===== src/rtl/level_change_recorder.sv =====
// Samples a bus every cycle and queues {value, timestamp} records into a FWFT FIFO
// whenever the value changes while enabled; overflowing records are counted and dropped.
module level_change_recorder #(
    parameter int unsigned WIDTH    = 32,
    parameter int unsigned DEPTH    = 16,
    parameter int unsigned TS_WIDTH = 32
) (
    input  logic                     clk,
    input  logic                     rst,
    input  logic                     enable,
    input  logic [WIDTH-1:0]         sig_in,
    input  logic                     rec_ready,
    output logic                     rec_valid,
    output logic [WIDTH-1:0]         rec_value,
    output logic [TS_WIDTH-1:0]      rec_timestamp,
    input  logic                     clr_overflow,
    output logic                     rec_overflow,
    output logic [7:0]               drop_count,
    output logic [$clog2(DEPTH):0]   fill_level
);
    localparam int unsigned AW = $clog2(DEPTH);
    localparam int unsigned RW = WIDTH + TS_WIDTH;

    logic [TS_WIDTH-1:0] ts_q, ts_d;
    logic [WIDTH-1:0]    s_val_q, p_val_q;
    logic [TS_WIDTH-1:0] s_ts_q;
    logic                s_en_q, arm_q, arm_d;
    logic [AW-1:0]       wr_ptr_q, wr_ptr_d, rd_ptr_q, rd_ptr_d;
    logic [AW:0]         count_q, count_d;
    logic                ovf_q, ovf_d;
    logic [7:0]          drop_q, drop_d;
    logic [RW-1:0]       mem_q [DEPTH];
    logic [RW-1:0]       head;

    logic push, pop, full, drop, do_push;

    always_comb begin
        full    = (count_q == DEPTH[AW:0]);
        pop     = (count_q != '0) && rec_ready;
        push    = s_en_q && (arm_q || (s_val_q != p_val_q));
        drop    = push && full && !pop;
        do_push = push && !drop;

        ts_d     = enable ? ts_q + {{(TS_WIDTH-1){1'b0}}, 1'b1} : ts_q;
        // Arm re-triggers on every disabled sample, so the first enabled one always records
        arm_d    = ~s_en_q;
        wr_ptr_d = do_push ? wr_ptr_q + {{(AW-1){1'b0}}, 1'b1} : wr_ptr_q;
        rd_ptr_d = pop ? rd_ptr_q + {{(AW-1){1'b0}}, 1'b1} : rd_ptr_q;
        count_d  = count_q;
        if (do_push && !pop) count_d = count_q + {{AW{1'b0}}, 1'b1};
        if (!do_push && pop) count_d = count_q - {{AW{1'b0}}, 1'b1};

        ovf_d  = ovf_q;
        drop_d = drop_q;
        // A clear coinciding with a drop leaves exactly that one drop recorded
        if (clr_overflow) begin
            ovf_d  = drop;
            drop_d = drop ? 8'd1 : 8'd0;
        end else if (drop) begin
            ovf_d  = 1'b1;
            drop_d = (drop_q == 8'hFF) ? drop_q : drop_q + 8'd1;
        end
    end

    always_ff @(posedge clk) begin
        if (rst) begin
            ts_q     <= '0;
            s_val_q  <= '0;
            p_val_q  <= '0;
            s_ts_q   <= '0;
            s_en_q   <= 1'b0;
            arm_q    <= 1'b1;
            wr_ptr_q <= '0;
            rd_ptr_q <= '0;
            count_q  <= '0;
            ovf_q    <= 1'b0;
            drop_q   <= '0;
        end else begin
            ts_q     <= ts_d;
            s_val_q  <= sig_in;
            p_val_q  <= s_val_q;
            s_ts_q   <= ts_q;
            s_en_q   <= enable;
            arm_q    <= arm_d;
            wr_ptr_q <= wr_ptr_d;
            rd_ptr_q <= rd_ptr_d;
            count_q  <= count_d;
            ovf_q    <= ovf_d;
            drop_q   <= drop_d;
        end
    end

    always_ff @(posedge clk) begin
        if (!rst && do_push) mem_q[wr_ptr_q] <= {s_val_q, s_ts_q};
    end

    always_comb begin
        head          = mem_q[rd_ptr_q];
        rec_valid     = (count_q != '0);
        rec_value     = rec_valid ? head[RW-1:TS_WIDTH] : '0;
        rec_timestamp = rec_valid ? head[TS_WIDTH-1:0] : '0;
        rec_overflow  = ovf_q;
        drop_count    = drop_q;
        fill_level    = count_q;
    end
endmodule


===== config.mk =====
export PLATFORM = asap7
export DESIGN_NAME = level_change_recorder
export DESIGN_NICKNAME = d
export VERILOG_FILES = /design/src/rtl/level_change_recorder.sv
export SDC_FILE = /design/constraint.sdc
export NUM_CORES = 1
export LEC_CHECK = 0
export BUFFER_PORTS_ARGS = -buffer_cell BUFx2_ASAP7_75t_R
export CORE_UTILIZATION = 38
export CORNER = WC
export CTS_BUF_LIST = BUFx8_ASAP7_75t_R
export DETAILED_ROUTE_END_ITERATION = 8
export PLACE_DENSITY = 0.55
export SLEW_MARGIN = 30
export SYNTH_ARGS = -nofsm -noshare
export SYNTH_HDL_FRONTEND = slang
export SYNTH_SLANG_ARGS = --single-unit

===== constraint.sdc =====
# times in ps, capacitances in fF
create_clock -name clk -period 1365 [get_ports clk]
set_clock_uncertainty 20 [all_clocks]
set_input_delay 68.25 -clock clk [delete_from_list [all_inputs] [get_ports clk]]
set_output_delay 68.25 -clock clk [all_outputs]
set_load 1 [all_outputs]

==> Yosys cells after proc, flatten, opt, wreduce, memory -nomap -nowiden <==
Memory sizes are Yosys's and may differ from the RTL's. A register that Yosys moved wholly into a read port is not among the register bits.
Index checks and enable logic that the tools add are counted.
{ "classes": {"addsub": 6, "n_eq_ne": 4, "mux": 14, "bitwise_logic": 1, "n_reduce_logical": 17} }
{ "ops": {"columns": ["op", "n"], "rows": [
  ["$mux W32", 2],
  ["$add A32 B1 Y32 const B", 1],
  ["$ne A32 B32 Y1", 1],
  ["$mux W8", 3],
  ["$mux W5", 2],
  ["$add A4 B1 Y4 const B", 2],
  ["$add A8 B1 Y8 const B", 1],
  ["$eq A8 B8 Y1 const B", 1],
  ["$logic_and A1 B1 Y1", 8],
  ["$mux W4", 2],
  ["$add A5 B1 Y5 const B", 1],
  ["$eq A5 B5 Y1 const B", 1],
  ["$mux W1", 5],
  ["$reduce_bool A5 Y1", 1],
  ["$sub A5 B1 Y5 const B", 1],
  ["$logic_not A1 Y1", 4],
  ["$reduce_bool A2 Y1", 2],
  ["$ne A2 B2 Y1 const B", 1],
  ["$reduce_and A2 Y1", 1],
  ["$logic_or A1 B1 Y1", 1],
  ["$not A1 Y1", 1]
]} }
{ "word_totals": {"regBits": 152, "ram_bits": 1024, "output_inout_bits": 79, "n_memories": 1} }
{ "mem_list": {"columns": ["name", "depth", "width", "read_ports", "rd_clocked_by_memory_dff", "write_ports", "line_no", "source"], "rows": [
  ["mem_q", 16, 64, 1, 1, 1, "32", "logic [RW-1:0] mem_q [DEPTH];"]
]} }

==> Depth between registers and ports, before layout <==
Gate-level depths: netlist (run 1).
{ "logic_depth": {"word_depth": 10, "ltp_mapped": 16, "mapped_depth_nobuf": 13} }

==> Least setup slack after synthesis (run 1) <==
Ideal clock, no wire load.
{ "synth_timing": {"path_kind": "register -> register", "startpoint": "register s_val_q[21]", "endpoint": "register count_q[3], in the netlist fill_level[3]", "setup_ps": 9.2, "t_arrival_ps": 763.5, "required_ps": 1335.8, "path_slack_ps": 572.3, "path_stages_with_launch": 16, "n_path_buf": 2, "synth_period_minus_slack_ps": 792.7, "path_cell_list": "DFFHQNx1 -> BUFx3 -> XOR2x2 -> OR4x1 -> OR5x1 -> NOR3x1 -> AO21x1 -> BUFx2 -> NAND2x1 -> INVx1 -> FAx1 -> INVx1 -> FAx1 -> OR4x1 -> OA211x2 -> AO21x1"} }
{ "synth_between": {"elab_chain_len": 10, "word_cells_on_any_way": 12} }
{ "synth_rtl": {"columns": ["element", "line_no", "source"], "rows": [
  ["start, declared", "25", "logic [WIDTH-1:0] s_val_q, p_val_q;"],
  ["start signal, assigned", "80", "s_val_q <= sig_in;"],
  ["$ne A32 B32 Y1 *", "40", "push = s_en_q && (arm_q || (s_val_q != p_val_q));"],
  ["$logic_or A1 B1 Y1 *", "40", null],
  ["$logic_and A1 B1 Y1 *", "40", null],
  ["$logic_and A1 B1 Y1 (2 in series)", "41", "drop = push && full && !pop;"],
  ["$logic_not A1 Y1", "42", "do_push = push && !drop;"],
  ["$logic_and A1 B1 Y1 *", "42", null],
  ["$logic_not A1 Y1", "51", "if (!do_push && pop) count_d = count_q - {{AW{1'b0}}, 1'b1};"],
  ["$logic_and A1 B1 Y1", "51", null],
  ["$mux W5 or $reduce_bool A2 Y1 (tied branches)", null, null],
  ["end signal, assigned", "87", "count_q <= count_d;"],
  ["end, declared", "29", "logic [AW:0] count_q, count_d;"]
]} }
Every way passes the cells marked *; elsewhere a longest branch is shown, timed or not.
A chain may end at the register's enable or synchronous reset.

==> results.py, run 1 <==
metrics = {
    "die": {
        "die_h_um": 47.71,
        "start_util_pct": 38.10,
        "ioPinCount": 116,
        "rows": 169,
        "coreArea_um2": 2085,
        "die_w_um": 47.71,
        "dieArea_um2": 2277,
    },
    "clock_network": {
        "clock_path_buffers": 3,
        "clock-root-buffer": "BUFx8",
        "cts_max_level": 4,
        "clkLatencyLatePin_ps": 157,
        "cts_buffers": 151,
        "clock_sinks": 1180,
        "tritoncts": "done",
        "clk_transition_reported_paths_ps": 22,
        "cts_resized": 0,
    },
    "drt": {
        "num_vias": 54180,
        "drt_iter0_drc": 910,
        "drc": 0,
        "first_pass_iters": 4,
        "avgViaCountPerCell": 8.087,
        "final_antenna_net_count": 0,
        "wl_per_cell_um": 3.003,
        "wl_um": 20120,
    },
    "setup_path": {
        "crit_fanout": 63,
        "crit_path_end_kind": "output port",
        "path_class": "register to output port",
        "cp-start-kind": "register",
        "cp.arrival_ps": 940,
        "crit_required_ps": 1277,
    },
    "power": {
        "powerDensity_nw_per_um2": 2641,
        "leakagePower_nw": 12210,
        "peakVddDrop_v": 0.0009833,
    },
    "sta": {
        "final.min_clock_period_ps": 1028,
        "tns_ps": 0,
        "worst_pin_slew_ps": 250.9,
        "fmax_mhz": 972.6,
        "fin_crit_sh_pct": 75.32,
        "hold_ws_ps": 25.39,
        "slew_viol_final": 0,
        "setup_violations": 0,
        "hold_violations": 0,
        "rsz0062_at_grt": "false",
        "slew_headroom_pct": 21.60,
    },
    "final_layout": {
        "fillCellCount": 10040,
        "fin_nets": 6200,
        "final_cell_mix": "1169 x DFFHQNx1, 820 x NAND2x1, 679 x AND2x2, 598 x AOI21x1, 513 x OA211x2",
        "antenna_cells": 0,
        "layout_commonest_cell": "DFFHQNx1",
        "final_layout_size_suffix_gt1_share_pct": 39.45,
        "synthToLayoutAreaGrowth_pct": 7.957,
    },
    "yosys": {
        "synth_seq_area_share_pct": 43.33,
        "synth-seq-cells": 1180,
        "ys.flop_type": "DFFHQNx1",
        "syn_area_per_cell_um2": 0.1308,
        "syn_inst": 6069,
        "syn_area_um2": 794.1,
        "yosysWarnings": 1,
        "async_reset_ff_share_pct": 0,
        "ys_types": 32,
        "synth_fp_nets": 6108,
    },
    "outcome": {
        "status": "finished, final reports clean",
    },
    "placed_design": {
        "portBuffers": 115,
        "dpl.hpwl_um": 11960,
        "routabilityCongestion": 0.5576,
    },
    "global_route": {
        "grt_pass1_wl_um": 28990,
        "grt_pass1_vias": 46950,
        "grt_usage_pct": 10.38,
        "grt-ovfl-total": 0,
        "grt_max_degree": 82,
    },
    "job": {
        "max_cap_violations": 0,
    },
    "worst_hold_path": {
        "holdCritPathClass": "input port to register",
    },
}
[power by group]
group          internal, mW  switching, mW  leakage (nW)
registers             0.904         0.0408          3560
logic                 0.332          0.306          7990
clock network         0.373          0.296           661
[synthesized netlist by cell type, types with 2 or more instances]
cell type / n / area (um2)
AND2x2: 679 / 59.40
AND3x1: 138 / 12.07
AND4x1: 8 / 0.8165
AO21x1: 142 / 12.42
AO22x1: 5 / 0.6561
AOI211x1: 2 / 0.3499
AOI21x1: 598 / 69.75
BUFx2: 526 / 38.35
BUFx3: 33 / 2.887
BUFx4f: 3 / 0.3499
DFFHQNx1: 1180 / 344.1
FAx1: 2 / 0.4082
INVx1: 435 / 19.03
INVx2: 6 / 0.3499
NAND2x1: 820 / 71.73
NOR2x1: 76 / 6.648
NOR3x1: 2 / 0.3208
OA211x2: 513 / 59.84
OA21x2: 500 / 51.03
OAI21x1: 139 / 16.21
OAI22x1: 5 / 0.7290
OR2x2: 8 / 0.6998
OR3x1: 169 / 14.78
OR4x1: 18 / 1.837
OR5x1: 10 / 1.166
XNOR2x2: 9 / 1.443
XOR2x2: 38 / 6.094
[metal layers]
| layer | track usage, % | wire length, um | vias to the layer above |
|---|---|---|---|
| M1 | - | - | 20330 |
| M6 | 0 | 0 | 0 |
| M4 | 1.920 | 1496 | 308 |
| M5 | 1.319 | 302 | 0 |
| M2 | 26.43 | 8724 | 31050 |
| M3 | 20.81 | 9594 | 2496 |
| M7 | 0 | 0 | - |
[sequential cells by signal, summed over array words and instances, names as in the netlist, named ones only]
name and cells:
mem_q 1024, p_val_q 32, s_ts_q 32, s_val_q 32, ts_q 32, drop_count 8
fill_level 5, rd_ptr_q 4, wr_ptr_q 4, arm_q 1, rec_overflow 1, s_en_q 1
[worst paths after layout]
check	startpoint	to	slack, ps	cells past startpoint
worst max register to register	s_val_q[15]$_SDFF_PP0_	mem_q[5][2]$_DFFE_PP_	404	9
worst max-delay path	register	rec_value[19]	337	12
worst min-delay path	sig_in[21]	s_val_q[21]$_SDFF_PP0_	25	6
worst min register to register	mem_q[10][5]$_DFFE_PP_	mem_q[10][5]$_DFFE_PP_	56	1
[timing repair]
action                                  CTS  global route
endpoints found under the hold margin    60             0
hold buffers                            143             0
setup buffers                             0             0
endpoints found under the setup margin    0             0
[critical path, cell delays in order, from the launching register on]
cell and delay (ps):
DFFHQNx3 130, BUFx12f 49, BUFx12f 39, BUFx5 88, BUFx3 89, BUFx12f 48, BUFx6f 42, NAND2x1 16
OA211x2 56, OR3x1 45, OA211x2 54, OA21x2 39, BUFx2 32
[stage by stage]
stage / util (%) / cell area, um2 / worst slack (ps) / cells / power (mW)
final: 41.13 / 857.3 / 336.9 / 6700 / 2.264
after CTS: 40.55 / 845.3 / 332.2 / 6643 / 2.269
after global placement: 37.65 / 784.8 / 404.7 / 6163 / 1.602
after global routing: 41.13 / 857.3 / 293.5 / 6700 / 2.340
after detailed placement: 38.28 / 798.0 / 422.0 / 6231 / 1.611
after floorplan: - / 794.1 / 572.3 / 6069 / 1.460
[cell families after synthesis]
kind of cell / Yosys count / share of synthesized area, %
AOI/OAI and AO/OA: 1906 / 26.61
buffers and inverters: 1003 / 7.676
and+or+nand+nor: 1931 / 21.38
xor gates and xnor gates: 47 / 0.9492
adders and majority gates: 2 / 0.05141
DFF: 1180 / 43.33
[cell type report]
| class | count | area, um2 | share of cell area [%] |
|---|---|---|---|
| Tap cell | 423 | 12.33 | 1.439 |
| Timing Repair Buffer | 501 | 55.11 | 6.429 |
| Inverter | 441 | 19.57 | 2.282 |
| Multi-Input combinational cell | 3886 | 389.1 | 45.38 |
| Clock buffer | 188 | 32.89 | 3.837 |
| Clock inverter | 81 | 4.024 | 0.4694 |
| Sequential cell | 1180 | 344.3 | 40.16 |
Power figures use the tool's default switching activity.
==> run 2, diff against run 1 <==
Settings changed: PLACE_DENSITY 0.55 to 0.57.
Clock period 1365 ps to 880 ps, I/O delays scaled along.
==> run 2 against run 1 <==
Compared with the run above: global-route usage hardly changed; non-clock buffer count is 60 higher; power is 54% higher; via count is 0.92% higher; register-to-register slack worse by 300 ps; core utilization is 0.16 points lower; highest routed layer unchanged.
==> results.py, run 2 (synthesized netlist as in run 1, its figures left out) <==
metrics = {
    "final_layout": {
        "largest_register_ffs": 1024,
        "stdcell_area_um2": 853.9,
        "final_layout_size_suffix_gt1_share_pct": 39.98,
        "largest-register": "mem_q",
        "antenna_cells": 0,
        "multiInputGateArea_um2": 389.1,
        "fillCellCount": 10100,
        "regArea_um2": 344.2,
        "fin_nets": 6260,
        "fin_util_pct": 40.96,
        "layout_commonest_cell": "DFFHQNx1",
        "final_cell_mix": "1175 x DFFHQNx1, 820 x NAND2x1, 679 x AND2x2, 598 x AOI21x1, 513 x OA211x2",
        "synthToLayoutAreaGrowth_pct": 7.526,
    },
    "power": {
        "pwr-share-clk_pct": 29.6,
        "peakVddDrop_v": 0.002053,
        "internal_power_mw": 2.480,
        "leakagePower_nw": 11940,
        "pwr-share-seq_pct": 42.0,
        "swShare_pct": 28.62,
        "switchingPower_mw": 0.9993,
        "power_mw": 3.491,
        "powerDensity_nw_per_um2": 4089,
        "combPwrFrac_pct": 28.4,
    },
    "clock_network": {
        "tritoncts": "done",
        "clk_transition_reported_paths_ps": 22,
        "clock-root-buffer": "BUFx8",
        "clkLatencyLatePin_ps": 157,
        "cts_max_level": 4,
        "cts_setup_buffers": 0,
        "cts_buffers": 151,
        "clock_path_buffers": 3,
        "clock_sinks": 1180,
    },
    "drt": {
        "final_antenna_net_count": 0,
        "wl_um": 20010,
        "num_vias": 54680,
        "first_pass_iters": 4,
        "routed-wl-m3_um": 9590,
        "drc": 0,
        "avgViaCountPerCell": 8.090,
        "wl_m2_um": 8496,
        "drt_iter0_drc": 1040,
        "wl_m4_um": 1558,
        "wl_per_cell_um": 2.961,
    },
    "sta": {
        "rsz0062_at_grt": "false",
        "worst_pin_slew_ps": 261.6,
        "fmax_mhz": 1194,
        "fin_crit_sh_pct": 95.20,
        "setup_violations": 0,
        "slew_viol_final": 0,
        "slew_headroom_pct": 18.26,
        "tns_ps": 0,
        "hold_violations": 0,
        "final.min_clock_period_ps": 837.7,
    },
    "setup_path": {
        "crit_fanout": 50,
        "cp_slowest_cell": "DFFHQNx3",
        "path_class": "register to output port",
        "max_stage_delay_ps": 153,
        "rrSetupSlack_ps": 100,
        "r2r_start": "s_val_q[18]$_SDFF_PP0_",
        "crit_path_end_kind": "output port",
        "crit_required_ps": 816,
        "cp.arrival_ps": 774,
        "cp-start-kind": "register",
        "crit_top_cell": "OA211x2",
        "path_cells": "CKINVDCx10, BUFx6f, OA211x2, OR3x1, OA211x2, OA21x2, BUFx2",
    },
    "worst_hold_path": {
        "holdCritPathClass": "input port to register",
        "hold_start": "rst",
    },
    "die": {
        "die_w_um": 47.71,
        "ioPinCount": 116,
        "die_h_um": 47.71,
        "coreArea_um2": 2085,
        "start_util_pct": 38.10,
        "dieArea_um2": 2277,
        "rows": 169,
    },
    "job": {
        "max_cap_violations": 0,
    },
    "global_route": {
        "grt.m2_usage_pct": 26.23,
        "grt_max_degree": 78,
        "grt_usage_pct": 10.37,
        "grtUsagem3_pct": 20.79,
        "grt-ovfl-total": 0,
        "grt_pass1_wl_um": 29060,
        "grtUsagem4_pct": 1.905,
        "grt_pass1_vias": 47490,
        "grt_busiest_layer": "M2",
    },
    "placed_design": {
        "dpl.hpwl_um": 12090,
        "portBuffers": 115,
        "routabilityCongestion": 0.5516,
        "place_area_um2": 795.8,
    },
    "outcome": {
        "status": "finished, final reports clean",
    },
}
-- run 2: changes by cell type in the layout (fill, tap and decap cells not counted), sizes merged --
cell / previous run / this run
BUF: 689 / 747
CKINVDC: 0 / 1
-- run 2: stage by stage --
stage	cells	hold WS (ps)	setup WS, ps
floorplan	6069	33.63	87.30
global placement	6240	56.15	129.5
detailed placement	6264	56.45	131.7
CTS	6711	5.057	21.09
global route	6759	4.904	4.056
finish	6759	19.78	42.28
-- run 2: power groups by stage --
| stage | Sequential [mW] | Clock [mW] | Combinational (mW) |
|---|---|---|---|
| floorplan | 1.50 | 0 | 0.763 |
| global placement | 1.51 | 0 | 0.980 |
| detailed placement | 1.51 | 0 | 0.983 |
| CTS | 1.47 | 1.04 | 0.996 |
| global route | 1.47 | 1.09 | 1.05 |
| finish | 1.47 | 1.03 | 0.992 |
-- run 2: routing by layer --
layer	vias up	share of wire, %
M7	-	0
M6	0	0
M5	0	1.8
M4	321	7.8
M3	2566	48
M2	31340	42
M1	20450	-
-- run 2: what timing repair did --
| item | 4_1_cts | 5_1_grt |
|---|---|---|
| endpoints found under the hold margin | 84 | 0 |
| setup endpoints to repair | 0 | 11 |
| resized for setup | 0 | 3 |
| hold buffers | 179 | 0 |
-- run 2: final cells by class --
cell class	instances	area share, %
Multi-Input combinational cell	3886	45.56
Timing Repair Buffer	561	6.063
Inverter	441	2.319
Clock buffer	186	3.811
Sequential cell	1180	40.31
Clock inverter	82	0.4849
Tap cell	423	1.445
-- run 2: worst max-delay path, delay by kind of cell, from the launching register on --
kind	cells	cell delay [ps]
simple gates	1	46
buf+inv	3	188
compound gates	3	185
flops	1	153
-- run 2: path summary, 6_finish.rpt --
path / end / depth (start not counted)
worst min register to register: mem_q[2][4]$_DFFE_PP_ / 1
worst min-delay path: rec_overflow$_SDFFE_PP0P_ / 6
worst max register to register: mem_q[5][19]$_DFFE_PP_ / 9
worst max-delay path: rec_value[12] / 7
==> run 3, diff against run 2 <==
Settings changed: PLACE_DENSITY 0.57 to 0.55, REMOVE_ABC_BUFFERS from default to 1.
Clock period 880 ps to 890 ps, I/O delays scaled along.
==> run 3 against run 2 <==
Compared with the run above: worst setup slack worse by 0.45 ps; largest power group unchanged; combinational power is 0.7% higher; clock power hardly changed; die area stayed put; critical path depth is 2 higher; core utilization is 0.13 points lower; global-route usage is 0.27 points higher; non-clock buffer count is 30 lower; final area is 0.32% lower; sequential power hardly changed; routed wire length is 2.8% higher; power is 0.51% lower.
==> results.py, run 3 (synthesized netlist as in run 1, its figures left out) <==
metrics = {
    "setup_path": {
        "r2r_end": "fill_level[3]$_SDFFE_PP0P_",
        "path_class": "register to output port",
        "r2r_start": "s_val_q[21]$_SDFF_PP0_",
        "max_stage_delay_ps": 145,
        "cp.arrival_ps": 784,
        "cp-start-kind": "register",
        "rrSetupSlack_ps": 95,
        "cp_slowest_cell": "DFFHQNx3",
        "crit_fanout": 24,
        "ff2ff_path_depth": 13,
        "critical_path.endpoint": "rec_value[31]",
        "crit_required_ps": 826,
        "path_cells": "BUFx6f, BUFx6f, BUFx3, NAND2x1, OA211x2, OR3x1, OA211x2, OA21x2, BUFx2",
        "crit_path_end_kind": "output port",
    },
    "final_layout": {
        "synthToLayoutAreaGrowth_pct": 7.179,
        "stdcell_area_um2": 851.1,
        "fin_cells": 6722,
        "layout_commonest_cell": "DFFHQNx1",
        "largest-register": "mem_q",
        "antenna_cells": 0,
        "largest_register_ffs": 1024,
        "final_layout_size_suffix_gt1_share_pct": 39.69,
        "fin_util_pct": 40.83,
        "final_cell_mix": "1173 x DFFHQNx1, 820 x NAND2x1, 679 x AND2x2, 598 x AOI21x1, 513 x OA211x2",
        "fin_nets": 6232,
    },
    "job": {
        "max_cap_violations": 0,
    },
    "sta": {
        "hold_ws_ps": 19.80,
        "fin_crit_sh_pct": 95.30,
        "rsz0062_at_grt": "false",
        "fmax_mhz": 1179,
        "worst_pin_slew_ps": 238.1,
        "setup_violations": 0,
        "slew_headroom_pct": 25.61,
        "slew_viol_final": 0,
        "hold_violations": 0,
        "final.min_clock_period_ps": 848.2,
    },
    "clock_network": {
        "cts_resized": 0,
        "clkLatencyLatePin_ps": 155,
        "clock-root-buffer": "BUFx8",
        "cts_max_level": 4,
        "clock_sinks": 1180,
        "clk_transition_reported_paths_ps": 21,
        "clock_path_buffers": 3,
        "cts_buffers": 153,
        "tritoncts": "done",
    },
    "placed_design": {
        "place_area_um2": 795.2,
        "routabilityCongestion": 0.5494,
        "portBuffers": 115,
        "dpl.hpwl_um": 11850,
        "place_inst": 6244,
    },
    "power": {
        "leakagePower_nw": 11840,
        "pwr-share-clk_pct": 29.5,
        "switchingPower_mw": 0.9916,
        "swShare_pct": 28.55,
        "internal_power_mw": 2.470,
        "combPwrFrac_pct": 28.8,
        "pwr-share-seq_pct": 41.7,
        "peakVddDrop_v": 0.001855,
        "powerDensity_nw_per_um2": 4081,
    },
    "drt": {
        "avgViaCountPerCell": 8.121,
        "num_vias": 54590,
        "final_antenna_net_count": 0,
        "drt_iter0_drc": 942,
        "wl_per_cell_um": 3.060,
        "wl_um": 20570,
        "first_pass_iters": 4,
        "drc": 0,
    },
    "global_route": {
        "grt-ovfl-total": 0,
        "grt_pass1_wl_um": 29580,
        "grt_usage_pct": 10.63,
        "grt_max_degree": 73,
        "grt_pass1_vias": 47680,
    },
    "worst_hold_path": {
        "holdCritPathClass": "input port to register",
    },
    "die": {
        "start_util_pct": 38.10,
        "rows": 169,
        "die_h_um": 47.71,
        "ioPinCount": 116,
        "dieArea_um2": 2277,
        "coreArea_um2": 2085,
        "die_w_um": 47.71,
    },
    "outcome": {
        "status": "finished, final reports clean",
    },
}
[run 3: layout make-up]
type,count,area (um2)
flip-flops and latches,1180,344.2
clock inverters,72,3.558
fillers,10100,1233
repair buffers,531,49.28
clock buffers,189,33.07
well taps,423,12.33
inverters,441,19.57
multi-input cells,3886,389.1
[run 3: worst min path at each step]
| stage | slack, ps | startpoint | endpoint | depth (start not counted) |
|---|---|---|---|---|
| after global routing | 1 | sig_in[24] | s_val_q[24]$_SDFF_PP0_ | 6 |
| after CTS | 1 | sig_in[24] | s_val_q[24]$_SDFF_PP0_ | 6 |
| after floorplan | 17 | rst | p_val_q[0]$_SDFF_PP0_ | 1 |
| after global placement | 56 | mem_q[8][61]$_DFFE_PP_ | mem_q[8][61]$_DFFE_PP_ | 1 |
| after detailed placement | 57 | mem_q[2][28]$_DFFE_PP_ | mem_q[2][28]$_DFFE_PP_ | 1 |
| final | 20 | sig_in[24] | s_val_q[24]$_SDFF_PP0_ | 6 |
[run 3: what timing repair did]
item,4_1_cts,5_1_grt
setup buffers,0,1
setup endpoints to repair,0,15
endpoints found under the hold margin,73,1
hold buffers,176,1
[run 3: metrics by stage]
step	worst slack, ps	total power [mW]	TNS [ps]
2_1_floorplan	-7163	2.305	-1010230
3_3_place_gp	109.7	2.467	0
3_5_place_dp	113.9	2.481	0
4_1_cts	4.351	3.488	0
5_1_grt	2.445	3.588	0
6_report	41.83	3.474	0
[run 3: power by group through the flow]
stage	clock network (mW)	registers (mW)	logic (mW)
5_1_grt	1.08	1.45	1.05
2_1_floorplan	0	1.53	0.775
4_1_cts	1.04	1.45	1.00
6_report	1.02	1.45	0.999
3_3_place_gp	0	1.49	0.976
3_5_place_dp	0	1.49	0.989
[run 3: layer usage]
metal	wire (um)	share of wire [%]	global-route usage, %	vias up
M5	307	1.5	1.421	2
M3	9755	47	21.18	2593
M1	-	-	-	20390
M7	0	0	0	-
M4	1550	7.5	2.035	290
M6	0	0	0	0
M2	8958	44	27.13	31320
[run 3: critical path, delay by kind of cell, from the launching register on]
kind                   cells  cell delay (ps)
flip-flops                 1              145
AND/OR/NAND/NOR            2               67
AO/OA/AOI/OAI              3              162
buffers and inverters      4              225
